[src/rtl/poly_decim_if.sv]
// Sample-stream bundle for poly_decim: input strobe/sample/taps and filtered output.
interface poly_decim_if #(
  parameter int unsigned tap_len = 8
);
  logic                      cke;
  logic signed [15:0]        din;
  logic [tap_len*16-1:0]     tap;
  logic signed [15:0]        dout;
  logic                      cke_out;
  logic                      busy;
  logic                      ovf;

  modport master (output cke, din, tap, input  dout, cke_out, busy, ovf);
  modport slave  (input  cke, din, tap, output dout, cke_out, busy, ovf);
endinterface

[src/rtl/poly_decim.sv]
// Polyphase decimating FIR: one output per `rate` input strobes, computed by a
// single time-multiplexed MAC over a snapshot of the delay line.
module poly_decim #(
  parameter int unsigned rate    = 4,
  parameter int unsigned tap_len = 8,
  parameter int unsigned acc_w   = 32 + $clog2(tap_len)
) (
  input  logic         clk,
  input  logic         rst,
  poly_decim_if.slave  bus
);
  localparam int unsigned ph_w = (rate > 1) ? $clog2(rate) : 1;
  localparam int unsigned k_w  = (tap_len > 1) ? $clog2(tap_len) : 1;
  localparam logic signed [acc_w-1:0] max16 = acc_w'(32767);
  localparam logic signed [acc_w-1:0] min16 = -acc_w'(32768);

  typedef enum logic [1:0] {IDLE, MAC, OUT} state_t;

  state_t                   state, state_nx;
  logic [ph_w-1:0]          ph;
  logic [k_w-1:0]           k;
  logic signed [15:0]       sr   [tap_len];
  logic signed [15:0]       snap [tap_len];
  logic signed [acc_w-1:0]  acc;
  logic signed [15:0]       dout;
  logic                     cke_out;
  logic                     ovf;

  logic                     start;
  logic signed [15:0]       tap_k;
  logic signed [31:0]       prod;
  logic signed [acc_w-1:0]  shr;
  logic signed [15:0]       sat;

  assign start = bus.cke && (ph == ph_w'(rate - 1));
  assign tap_k = signed'(bus.tap[32'(k)*16 +: 16]);
  assign prod  = snap[k] * tap_k;
  assign shr   = acc >>> 15;
  assign sat   = (shr > max16) ? 16'sh7FFF :
                 (shr < min16) ? 16'sh8000 : shr[15:0];

  assign bus.dout    = dout;
  assign bus.cke_out = cke_out;
  assign bus.busy    = (state != IDLE);
  assign bus.ovf     = ovf;

  always_ff @(posedge clk) begin
    if (!rst) state <= IDLE;
    else      state <= state_nx;
  end

  always_comb begin
    state_nx = state;
    case (state)
      IDLE:    if (start) state_nx = MAC;
      MAC:     if (k == k_w'(tap_len - 1)) state_nx = OUT;
      OUT:     state_nx = IDLE;
      default: state_nx = IDLE;
    endcase
  end

  always_ff @(posedge clk) begin
    if (!rst) begin
      for (int unsigned i = 0; i < tap_len; i++) begin
        sr[i]   <= '0;
        snap[i] <= '0;
      end
      acc     <= '0;
      k       <= '0;
      ph      <= '0;
      dout    <= '0;
      cke_out <= 1'b0;
      ovf     <= 1'b0;
    end else begin
      cke_out <= 1'b0;
      if (bus.cke) begin
        sr[0] <= bus.din;
        for (int unsigned i = 1; i < tap_len; i++) sr[i] <= sr[i-1];
        ph <= (ph == ph_w'(rate - 1)) ? '0 : ph + ph_w'(1);
      end
      if (start && state != IDLE) ovf <= 1'b1;
      case (state)
        IDLE: if (start) begin
          // Snapshot takes the post-shift view so the current sample is included.
          snap[0] <= bus.din;
          for (int unsigned i = 1; i < tap_len; i++) snap[i] <= sr[i-1];
          acc <= '0;
          k   <= '0;
        end
        MAC: begin
          acc <= acc + {{(acc_w-32){prod[31]}}, prod};
          k   <= k + k_w'(1);
        end
        OUT: begin
          dout    <= sat;
          cke_out <= 1'b1;
        end
        default: ;
      endcase
    end
  end
endmodule

[src/flat_wrapper.sv]
// flat-port wrapper written by rule: the top's interface ports become plain ports
module poly_decim_flat 
#(
  parameter int unsigned rate    = 4,
  parameter int unsigned tap_len = 8,
  parameter int unsigned acc_w   = 32 + $clog2(tap_len)
)
  (clk, rst, bus_cke, bus_din, bus_tap, bus_dout, bus_cke_out, bus_busy, bus_ovf);
  poly_decim_if #(.tap_len(tap_len)) bus_i ();
  input  logic clk;
  input  logic rst;
  input wire logic [$bits(bus_i.cke)-1:0] bus_cke;
  input wire logic [$bits(bus_i.din)-1:0] bus_din;
  input wire logic [$bits(bus_i.tap)-1:0] bus_tap;
  output wire logic [$bits(bus_i.dout)-1:0] bus_dout;
  output wire logic [$bits(bus_i.cke_out)-1:0] bus_cke_out;
  output wire logic [$bits(bus_i.busy)-1:0] bus_busy;
  output wire logic [$bits(bus_i.ovf)-1:0] bus_ovf;
  assign bus_i.cke = bus_cke;
  assign bus_i.din = bus_din;
  assign bus_i.tap = bus_tap;
  assign bus_dout = bus_i.dout;
  assign bus_cke_out = bus_i.cke_out;
  assign bus_busy = bus_i.busy;
  assign bus_ovf = bus_i.ovf;
  poly_decim #(.rate(rate), .tap_len(tap_len), .acc_w(acc_w)) u_core (.clk(clk), .rst(rst), .bus(bus_i));
endmodule
[config.mk]
export PLATFORM = asap7
export DESIGN_NAME = poly_decim_flat
export DESIGN_NICKNAME = d
export VERILOG_FILES = /design/src/rtl/poly_decim_if.sv /design/src/rtl/poly_decim.sv /design/src/flat_wrapper.sv
export SDC_FILE = /design/constraint.sdc
export NUM_CORES = 1
export LEC_CHECK = 0
export ABC_AREA = 1
export BUFFER_PORTS_ARGS = -buffer_cell BUFx3_ASAP7_75t_R
export CAP_MARGIN = 20
export CORE_UTILIZATION = 45
export CORNER = WC
export CTS_CLUSTER_SIZE = 16
export DETAILED_ROUTE_END_ITERATION = 7
export GPL_TIMING_DRIVEN = 0
export SYNTH_ARGS = -nofsm -noshare
export SYNTH_HDL_FRONTEND = slang
export SYNTH_SLANG_ARGS = --single-unit
[constraint.sdc]
# times in ps, capacitances in fF
create_clock -name clk -period 2270 [get_ports clk]
set_input_delay 227 -clock clk [delete_from_list [all_inputs] [get_ports clk]]
set_output_delay 227 -clock clk [all_outputs]
set_load 1 [all_outputs]
==> key figures, run 1 <==
STA
  • Final min period: 2150 ps
  • Worst Setup Slack, final: 120 ps
  • Total negative setup slack: 0 ps
  • # setup viols final: 0
  • Slew HR: 0.127
  • Fin. max-slew vios: 0
  • Worst slew pin tran: 279 ps
  • Final Cycle Share: 0.947
  • FMAX: 0.465 GHz
  • Final hold viol count: 0
  • RSZ-0062 raised after global routing: no
  • Final Skew: 18.0 ps

Min path
  • Worst min path class: flop to flop

CTS
  • CTS hold repair buffers: 0
  • Clk sinks: ~300
  • Post_cts resized: 0
  • Post-CTS Setup Repair Bufs: 0
  • Clock buffer depth: 3
  • Reg clk slew, reported paths: 21 ps
  • CTS tree: done
  • CTS Buf Count: 23
  • Worst skew pair latency: 141 ps
  • Clk root buf: BUFx8
  • Htree depth: 1

Critical path
  • R2R Path End: u_core.acc[32]$_SDFFE_PN0P_
  • Slowest CP cell: DFFHQNx1
  • Critical path class: flop to flop
  • Arr. time, crit path: ~2300 ps
  • Worst path required time: 2387 ps
  • CP startpoint kind: flop
  • R2r setup slk: 120 ps
  • FF-to-FF path depth: 44
  • Crit path max-delay family: compound AO/OA/AOI/OAI gates
  • CP Buf/Inv Count: 11
  • Worst-path fanout max: 10
  • Cell depth of the worst setup path: 44
  • Worst setup EP type: flop
  • Critical Path Sink: u_core.acc[32]$_SDFFE_PN0P_
  • Crit-path max cell delay: between 100 and 150 ps
  • CP most frequent cell: AO21x1

Synthesis
  • Synth Flop Type: DFFHQNx1
  • Warnings from Yosys: 1
  • Yosys cell types: 41
  • Syn_area_per_cell: 0.115 µm²
  • Yosys reg bits: between 300 and 400
  • Post-Synthesis Net Count: 3664
  • Cell area after synthesis: between 300 and 400 µm²
  • Most frequent cells after synthesis: INVx1 (795), DFFHQNx1 (303), AO22x1 (242), NOR2x1 (237), FAx1 (235)
  • Top-count cell post-synth: INVx1
  • Ys async rst share: 0
  • Sequential share of the synthesized area: 0.235
  • Mapped Cells: 3282
  • Largest area contributor in the netlist: DFFHQNx1
  • Ranking of synthesized cells by area: DFFHQNx1 (23%), FAx1 (13%), INVx1 (9.2%)
  • Post-synth top area share: 0.235

Detailed routing
  • DR WL/cell: 2.22 µm
  • M4 WL post-DR: 682 µm
  • Post-route ant nets: 0
  • Via/cell ratio: slightly below 7
  • DRC Markers: 0
  • WL final: 8320 µm
  • Top Layer Used: M5
  • Drt pass-1 iters: 4
  • Initial DRC count: ~460
  • Vias: around 26k
  • M3 WL: 4290 µm
  • M2 WL: 3190 µm

Power
  • Max VDD drop: 468 µV
  • Total chip power: ~0.40 mW
  • PwrDens: 985 nW/µm²
  • Leakage: 5220 nW

Placed design
  • RePlAce Congestion: 0.591
  • Pre-CTS setup slack: between 100 and 150 ps
  • Number of port buffers: around 170
  • Post-DP HPWL: ~7200 µm

Finish
  • Net count, final: 3854
  • Share of layout cells above drive strength 1: 0.249
  • N_diodes: 0
  • Layout area overhead: 7.96%

Floorplanning
  • Die height: a little over 30 µm
  • Initial core utilization: 0.455
  • DIE WIDTH: 30.9 µm
  • Core ar.: 827 µm²
  • I/O pins: 166
  • Die ar.: 956 µm²
  • Num rows: about 110

GRT
  • Vias in the first global route: 25.2k
  • First-pass GRT wire length: 13200 µm
  • GR Overflow Total: 0
  • GRT Overall Usage: 0.106
  • Pin count of the biggest net entering global routing: 17

Job
  • Max_cap viols: 0

Status
  • Status: completed
## worst reg2reg max path: cells and delay by family, from the launching register on
family	cells	stage delay, ps
AOI/OAI and AO/OA	15	584
adders and majority gates	5	424
buffers and inverters	11	482
DFF	1	114
and+or+nand+nor	13	524
## registers in the layout (all words and copies together), names as in the netlist, named ones only
register / cells
u_core.k: 3
u_core.bus.cke_out: 1
u_core.snap: 128
u_core.sr: 112
u_core.state: 2
u_core.bus.ovf: 1
u_core.ph: 2
u_core.acc: 35
u_core.bus.dout: 16
## area by class of cell
class	count	area (µm²)
fill	4432	421
multi-input combinational	1995	239
sequential	303	88.4
inverter	803	35.3
timing repair buffer	165	14.4
buffer	181	14.0
tap	266	7.76
clock buffer	24	7.06
clock inverter	4	0.700
## report_power, final
part	switching (mW)	internal, mW	total (mW)	leakage (nW)
logic	0.0992	0.0694	0.173	4290
clock network	0.0460	0.0530	0.0992	163
registers	0.000600	0.127	0.128	765
total	0.146	0.249	0.400	5220
## worst min path at each step
stage                                startpoint  slack (ps)                           to  depth (start not counted)
finish               u_core.acc[4]$_SDFFE_PN0P_          80   u_core.acc[4]$_SDFFE_PN0P_                          1
global route         u_core.acc[4]$_SDFFE_PN0P_          81   u_core.acc[4]$_SDFFE_PN0P_                          1
CTS                  u_core.acc[4]$_SDFFE_PN0P_          79   u_core.acc[4]$_SDFFE_PN0P_                          1
detailed placement   u_core.acc[4]$_SDFFE_PN0P_          80   u_core.acc[4]$_SDFFE_PN0P_                          1
global placement     u_core.acc[1]$_SDFFE_PN0P_          78   u_core.acc[1]$_SDFFE_PN0P_                          1
floorplan           u_core.acc[10]$_SDFFE_PN0P_          76  u_core.acc[10]$_SDFFE_PN0P_                          1
## cells by family after synthesis
logic type / count (synthesis) / share of synthesized area
flip-flops: 303 / 0.235
XOR/XNOR: 140 / 0.0597
AND/OR/NAND/NOR: 759 / 0.184
AO/OA/AOI/OAI: 848 / 0.258
adder cells (fa/ha/maj): 248 / 0.132
buffers and inverters: 984 / 0.131
## per-layer routing
metal	up-vias	global-route usage
M1	10100	-
M2	14700	0.241
M3	1184	0.230
M4	136	0.0238
M5	0	0.0137
M6	0	0
M7	-	0
## metrics by stage
step                      std cells   util  hold slack [ps]  instance area, µm²
after floorplan                3282      -             75.8                 376
after global placement         3713  0.482             77.8                 398
after detailed placement       3713  0.482             79.6                 398
after CTS                      3741  0.491             79.4                 406
after global routing           3741  0.491             80.8                 406
final                          3741  0.491             80.2                 406
## cell usage in the layout, fill, tap and decap left out, drive strengths merged, types with 4 or more instances in the layout
| cell | count |
|---|---|
| NOR3 | 10 |
| AND2 | 222 |
| OAI22 | 10 |
| XNOR2 | 12 |
| OA22 | 4 |
| MAJ | 13 |
| BUF | 370 |
| AO22 | 242 |
| AOI21 | 140 |
| AO21 | 207 |
| AO221 | 18 |
| DFFHQN | 303 |
| NAND2 | 229 |
| AOI22 | 5 |
| OR3 | 7 |
| NAND3 | 12 |
| NOR2 | 243 |
| OA211 | 6 |
| FA | 235 |
| AO32 | 25 |
| XOR2 | 128 |
| OA21 | 65 |
| INV | 806 |
| OR2 | 10 |
| OAI21 | 120 |
| AOI221 | 5 |
| AND3 | 22 |
Note: power is estimated with default switching activity, not from simulation.
==> run 2, diff against run 1 <==
--- a/config.mk
+++ b/config.mk
@@ -8,11 +8,13 @@
 export ABC_AREA = 1
 export BUFFER_PORTS_ARGS = -buffer_cell BUFx3_ASAP7_75t_R
 export CAP_MARGIN = 20
+export CORE_ASPECT_RATIO = 0.9
 export CORE_UTILIZATION = 45
 export CORNER = WC
 export CTS_CLUSTER_SIZE = 16
 export DETAILED_ROUTE_END_ITERATION = 7
 export GPL_TIMING_DRIVEN = 0
+export MAX_ROUTING_LAYER = M5
 export SYNTH_ARGS = -nofsm -noshare
 export SYNTH_HDL_FRONTEND = slang
 export SYNTH_SLANG_ARGS = --single-unit
==> key figures, run 2 (same netlist as run 1, synthesis figures left out) <==
Status
  • Status: completed

Critical path
  • Crit-path max cell delay: 113 ps (about the same)
  • CP most frequent cell: AO21x1
  • R2R Path End: u_core.acc[32]$_SDFFE_PN0P_
  • Worst setup EP type: flop
  • Arr. time, crit path: 2252 ps (-15 ps)
  • Worst-path fanout max: 10 (unchanged)
  • FF-to-FF path depth: 43 (-2.3%)
  • CP startpoint kind: flop
  • Worst path required time: 2379 ps (-8 ps)
  • Slowest CP cell: DFFHQNx1
  • R2r setup slk: 127 ps (+8 ps)
  • Critical path class: flop to flop

GRT
  • Vias in the first global route: 25.3k (+0.38%)
  • GRT Overall Usage: 0.141 (+0.0350)
  • GR Overflow Total: 0 (unchanged)
  • M3 Usage GRT: 0.205 (-0.0253)
  • Global route hottest layer: M2
  • GRT M2 Usage: 0.277 (+0.0360)
  • Pin count of the biggest net entering global routing: 17 (unchanged)
  • M4 Usage GRT: 0.0362 (+0.0124)
  • First-pass GRT wire length: 13300 µm (+0.98%)

STA
  • # setup viols final: 0 (unchanged)
  • Slew HR: 0.122 (-0.00458)
  • Final Skew: 16.4 ps (-1.60 ps)
  • Worst slew pin tran: 281 ps (+1.47 ps)
  • Total negative setup slack: 0 ps (unchanged)
  • RSZ-0062 raised after global routing: no
  • FMAX: 0.467 GHz (+0.35%)
  • Final min period: 2143 ps (-7.52 ps)
  • Final hold viol count: 0 (unchanged)
  • Worst Setup Slack, final: 127 ps (+7.52 ps)
  • Final Cycle Share: 0.944 (-0.00331)
  • Fin. max-slew vios: 0 (unchanged)

CTS
  • Worst skew pair latency: 141 ps (about the same)
  • Clock buffer depth: 3 (unchanged)
  • CTS tree: done
  • Post-CTS Setup Repair Bufs: 0 (unchanged)
  • CTS Buf Count: 23 (unchanged)
  • Clk root buf: BUFx8
  • Htree depth: 1 (unchanged)
  • Reg clk slew, reported paths: 21 ps (about the same)
  • Clk sinks: 303 (unchanged)
  • CTS hold repair buffers: 0 (unchanged)
  • Post_cts resized: 0 (unchanged)

Finish
  • Most common cell after layout, fill and taps aside: INVx1
  • Post-Layout Inst Area: 406 µm² (about the same)
  • Max reg flops: 128 (unchanged)
  • Net count, final: 3854 (unchanged)
  • Layout area overhead: 8.01% (about the same)
  • N_diodes: 0 (unchanged)
  • Fin cells: 3729 (-0.32%)
  • Share of layout cells above drive strength 1: 0.249 (about the same)
  • Largest regs: u_core.snap (128), u_core.sr (112), u_core.acc (35)
  • Most flop-heavy register: u_core.snap
  • Most frequent cells in the layout: INVx1 (795), DFFHQNx1 (303), AO22x1 (242)

Placed design
  • Number of port buffers: 165 (unchanged)
  • Placed cells: 3700 (-0.35%)
  • Post-DP HPWL: 7220 µm (+0.71%)
  • Placed cell area: 398 µm² (about the same)
  • RePlAce Congestion: 0.674 (+14%)
  • Pre-CTS setup slack: 135 ps (+10.9 ps)

Detailed routing
  • Drt pass-1 iters: 4 (unchanged)
  • WL final: 8450 µm (+1.6%)
  • Vias: 26.4k (+1.3%)
  • DR WL/cell: 2.27 µm (+1.9%)
  • DRC Markers: 0 (unchanged)
  • Post-route ant nets: 0 (unchanged)
  • Initial DRC count: 524 (+15%)
  • Via/cell ratio: 7.07 (+1.6%)

Min path
  • Worst min path class: flop to flop
  • Min-delay src: u_core.acc[1]$_SDFFE_PN0P_
  • Hold path depth: 1 (unchanged)
  • WHS Endpoint: u_core.acc[1]$_SDFFE_PN0P_

Floorplanning
  • DIE WIDTH: 32.5 µm (+5.1%)
  • Core ar.: 829 µm² (+0.27%)
  • I/O pins: 166 (unchanged)
  • Die ar.: 956 µm² (about the same)
  • Initial core utilization: 0.454 (-0.00122)
  • Num rows: 101 (-4.7%)
  • Die height: 29.4 µm (-4.8%)

Power
  • PwrDens: 996 nW/µm² (+1.1%)
  • Max VDD drop: 542 µV (+16%)
  • Leakage: 5230 nW (+0.24%)

Job
  • Max_cap viols: 0 (unchanged)
==> run 2: layout make-up <==
| type | instances | area [µm²] |
|---|---|---|
| Buffer | 181 | 14.0 |
| Clock buffer | 27 | 7.77 |
| Clock inverter | 2 | 0.539 |
| Fill cell | 4426 | 423 |
| Inverter | 803 | 35.3 |
| Multi-Input combinational cell | 1995 | 239 |
| Sequential cell | 303 | 88.4 |
| Tap cell | 253 | 7.38 |
| Timing Repair Buffer | 165 | 14.4 |
==> run 2: where the power goes <==
part	total [mW]	switching (mW)	internal, mW
Combinational	0.173	0.0989	0.0695
Clock	0.104	0.0459	0.0579
Sequential	0.128	0.000579	0.127
Total	0.405	0.145	0.254
==> run 2: worst max-delay path by stage <==
stage	startpoint	cells past startpoint	slack (ps)	endpoint
final	flop	43	127	u_core.acc[32]$_SDFFE_PN0P_
after global routing	flop	43	42	u_core.acc[32]$_SDFFE_PN0P_
after CTS	flop	43	120	u_core.acc[32]$_SDFFE_PN0P_
after detailed placement	flop	43	135	u_core.acc[32]$_SDFFE_PN0P_
after global placement	flop	43	139	u_core.acc[32]$_SDFFE_PN0P_
after floorplan	u_core.k[0]$_SDFFE_PN0P_	44	386	u_core.acc[32]$_SDFFE_PN0P_
==> run 2: per-stage QoR <==
step / utilization / total power [mW] / hold WS, ps
2_1_floorplan: - / 0.284 / 75.8
3_5_place_dp: 0.480 / 0.305 / 77.7
5_1_grt: 0.490 / 0.420 / 80.9
6_report: 0.490 / 0.405 / 78.1
3_3_place_gp: 0.480 / 0.303 / 77.5
4_1_cts: 0.490 / 0.407 / 78.8
==> run 2: layer usage <==
metal | share of wire | wire length [µm]
M6 | 0 | 0
M3 | 0.45 | 3830
M7 | 0 | 0
M2 | 0.42 | 3590
M4 | 0.11 | 932
M5 | 0.011 | 92
==> run 2: worst max-delay path, delay by kind of cell (launching register included) <==
| family | cells | cell delay, ps |
|---|---|---|
| AO/OA/AOI/OAI | 12 | 500 |
| flip-flops | 1 | 113 |
| AND/OR/NAND/NOR | 12 | 451 |
| buffers and inverters | 13 | 554 |
| adder cells (fa/ha/maj) | 6 | 471 |
==> run 3, diff against run 2 <==
==> constraint.sdc (replaced) <==
# times in ps, capacitances in fF
create_clock -name clk -period 2270 [get_ports clk]
set_input_delay 567.5 -clock clk [delete_from_list [all_inputs] [get_ports clk]]
set_output_delay 567.5 -clock clk [all_outputs]
set_load 1 [all_outputs]
==> key figures, run 3 (same netlist as run 1, synthesis figures left out) <==
STA
  • Worst slew pin tran: 281 ps (+0.000664 ps)
  • RSZ-0062 raised after global routing: no
  • Worst Setup Slack, final: 67.4 ps (-59.9 ps)
  • Final Skew: 16.3 ps (-0.0692 ps)
  • Slew HR: 0.122 (about the same)
  • # setup viols final: 0 (unchanged)
  • Final min period: 2203 ps (+59.9 ps)
  • Fin Hold WS: 78.2 ps (+0.0353 ps)
  • FMAX: 0.454 GHz (-2.7%)
  • Final hold viol count: 0 (unchanged)
  • Final Cycle Share: 0.970 (+0.0264)
  • Fin. max-slew vios: 0 (unchanged)

Finish
  • FF/Latch Area: 88.4 µm² (unchanged)
  • Largest regs: u_core.snap (128), u_core.sr (112), u_core.acc (35)
  • Most frequent cells in the layout: INVx1 (793), DFFHQNx1 (303), AO22x1 (242)
  • Share of layout cells above drive strength 1: 0.254 (+0.00501)
  • Fin cells: 3747 (+0.48%)
  • Most flop-heavy register: u_core.snap
  • Multi-input gate area: 239 µm² (about the same)
  • Max reg flops: 128 (unchanged)
  • Most common cell after layout, fill and taps aside: INVx1
  • N_diodes: 0 (unchanged)
  • Layout area overhead: 8.40%
  • Net count, final: 3872 (+0.47%)
  • Fillers: 4444 (+0.41%)

Critical path
  • Slowest CP cell: FAx1
  • Arr. time, crit path: 2311 ps (+59 ps)
  • Worst setup EP type: flop
  • R2r setup slk: 138 ps (+11 ps)
  • Crit-path max cell delay: 88 ps (-26 ps)
  • CP startpoint kind: primary input
  • Worst-path fanout max: 10 (unchanged)
  • Critical path class: primary input to flop
  • Worst path required time: 2378 ps (about the same)
  • R2R Path End: u_core.acc[32]$_SDFFE_PN0P_
  • CP most frequent cell: AO21x1
  • FF-to-FF path depth: 43 (unchanged)

Placed design
  • Number of port buffers: 165 (unchanged)
  • Pre-CTS setup slack: -124 ps (-260 ps)
  • Post-DP HPWL: 7220 µm (unchanged)
  • Placed cells: 3700 (unchanged)
  • RePlAce Congestion: 0.674 (unchanged)

Min path
  • Min-delay src: u_core.acc[1]$_SDFFE_PN0P_
  • Hold path depth: 1 (unchanged)
  • WHS Endpoint: u_core.acc[1]$_SDFFE_PN0P_
  • Worst min path class: flop to flop

GRT
  • GRT Overall Usage: 0.141 (unchanged)
  • Pin count of the biggest net entering global routing: 17 (unchanged)
  • Vias in the first global route: 25.3k (unchanged)
  • First-pass GRT wire length: 13300 µm (unchanged)
  • GR Overflow Total: 0 (unchanged)

Detailed routing
  • DR WL/cell: 2.26 µm (-0.41%)
  • Vias: 26.5k (+0.47%)
  • Post-route ant nets: 0 (unchanged)
  • Via/cell ratio: 7.07 (about the same)
  • DRC Markers: 0 (unchanged)
  • WL final: 8450 µm (about the same)
  • Drt pass-1 iters: 4 (unchanged)
  • Initial DRC count: 520 (-0.76%)

Power
  • Max VDD drop: 543 µV (about the same)
  • PwrDens: 995 nW/µm² (-0.12%)
  • Leakage: 5260 nW (+0.46%)
  • Total chip power: 0.406 mW (+0.24%)

CTS
  • Clk sinks: 303 (unchanged)
  • CTS tree: done
  • CTS Buf Count: 23 (unchanged)
  • Clock buffer depth: 3 (unchanged)
  • Clk root buf: BUFx8
  • Reg clk slew, reported paths: 21 ps (about the same)
  • CTS hold repair buffers: 0 (unchanged)
  • Worst skew pair latency: 141 ps (about the same)
  • Htree depth: 1 (unchanged)

Floorplanning
  • Num rows: 101 (unchanged)
  • Core ar.: 829 µm² (unchanged)
  • I/O pins: 166 (unchanged)
  • Die ar.: 956 µm² (unchanged)
  • Die height: 29.4 µm (unchanged)
  • DIE WIDTH: 32.5 µm (unchanged)
  • Initial core utilization: 0.454 (unchanged)

Status
  • Status: completed

Job
  • Max_cap viols: 0 (unchanged)
## run 3: changes by cell type in the layout (fill, tap and decap cells not counted)
cell	delta
BUFx4f	+1
AO21x1	-1
NOR2x1	-1
BUFx3	+2
NOR2x2	+1
BUFx2	+15
INVx1	-2
AO21x2	+1
INVx2	+2
## run 3: report_power, final
part / internal [mW] / total (mW) / switching [mW]
logic: 0.0700 / 0.174 / 0.0992
clock network: 0.0579 / 0.104 / 0.0460
registers: 0.127 / 0.128 / 0.000579
## run 3: cell type report
| cell class | count | share of cell area |
|---|---|---|
| clock buffer | 27 | 0.0191 |
| sequential | 303 | 0.217 |
| timing repair buffer | 188 | 0.0396 |
| buffer | 176 | 0.0336 |
| multi-input combinational | 1995 | 0.585 |
| tap | 253 | 0.0181 |
| clock inverter | 2 | 0.00132 |
| inverter | 803 | 0.0866 |
## run 3: metal layers
layer | track usage | routed length, µm | vias up
M7 | - | 0 | -
M6 | - | 0 | 0
M5 | 0.00942 | 92 | 0
M4 | 0.0362 | 930 | 85
M3 | 0.205 | 3840 | 1381
M2 | 0.277 | 3590 | 14900
M1 | - | - | 10100
## run 3: worst max path at each step
stage                           start                          end  cells after the start
after floorplan           bus_tap[86]  u_core.acc[32]$_SDFFE_PN0P_                     41
after global placement    bus_tap[92]  u_core.acc[32]$_SDFFE_PN0P_                     41
after detailed placement  bus_tap[92]  u_core.acc[32]$_SDFFE_PN0P_                     41
after CTS                 bus_tap[92]  u_core.acc[32]$_SDFFE_PN0P_                     41
after global routing      bus_tap[84]  u_core.acc[32]$_SDFFE_PN0P_                     41
final                     bus_tap[84]  u_core.acc[32]$_SDFFE_PN0P_                     41
## run 3: critical path, delay by kind of cell
family,cells,cell delay [ps]
compound gates,15,527
fa+ha+maj,4,283
buf+inv,8,331
xor+xnor,2,96
simple gates,12,495
## run 3: stage by stage
stage                      util  instance area [µm²]  TNS (ps)
after detailed placement  0.480                  398      -555
after CTS                 0.490                  406         0
after global routing      0.492                  408         0
after global placement    0.480                  398      -616
after floorplan               -                  376         0
final                     0.492                  408         0
## run 3: timing repair
action / in CTS / in global routing
setup buffers: 0 / 23
resized for setup: 0 / 6
endpoints found under the setup margin: 0 / 6
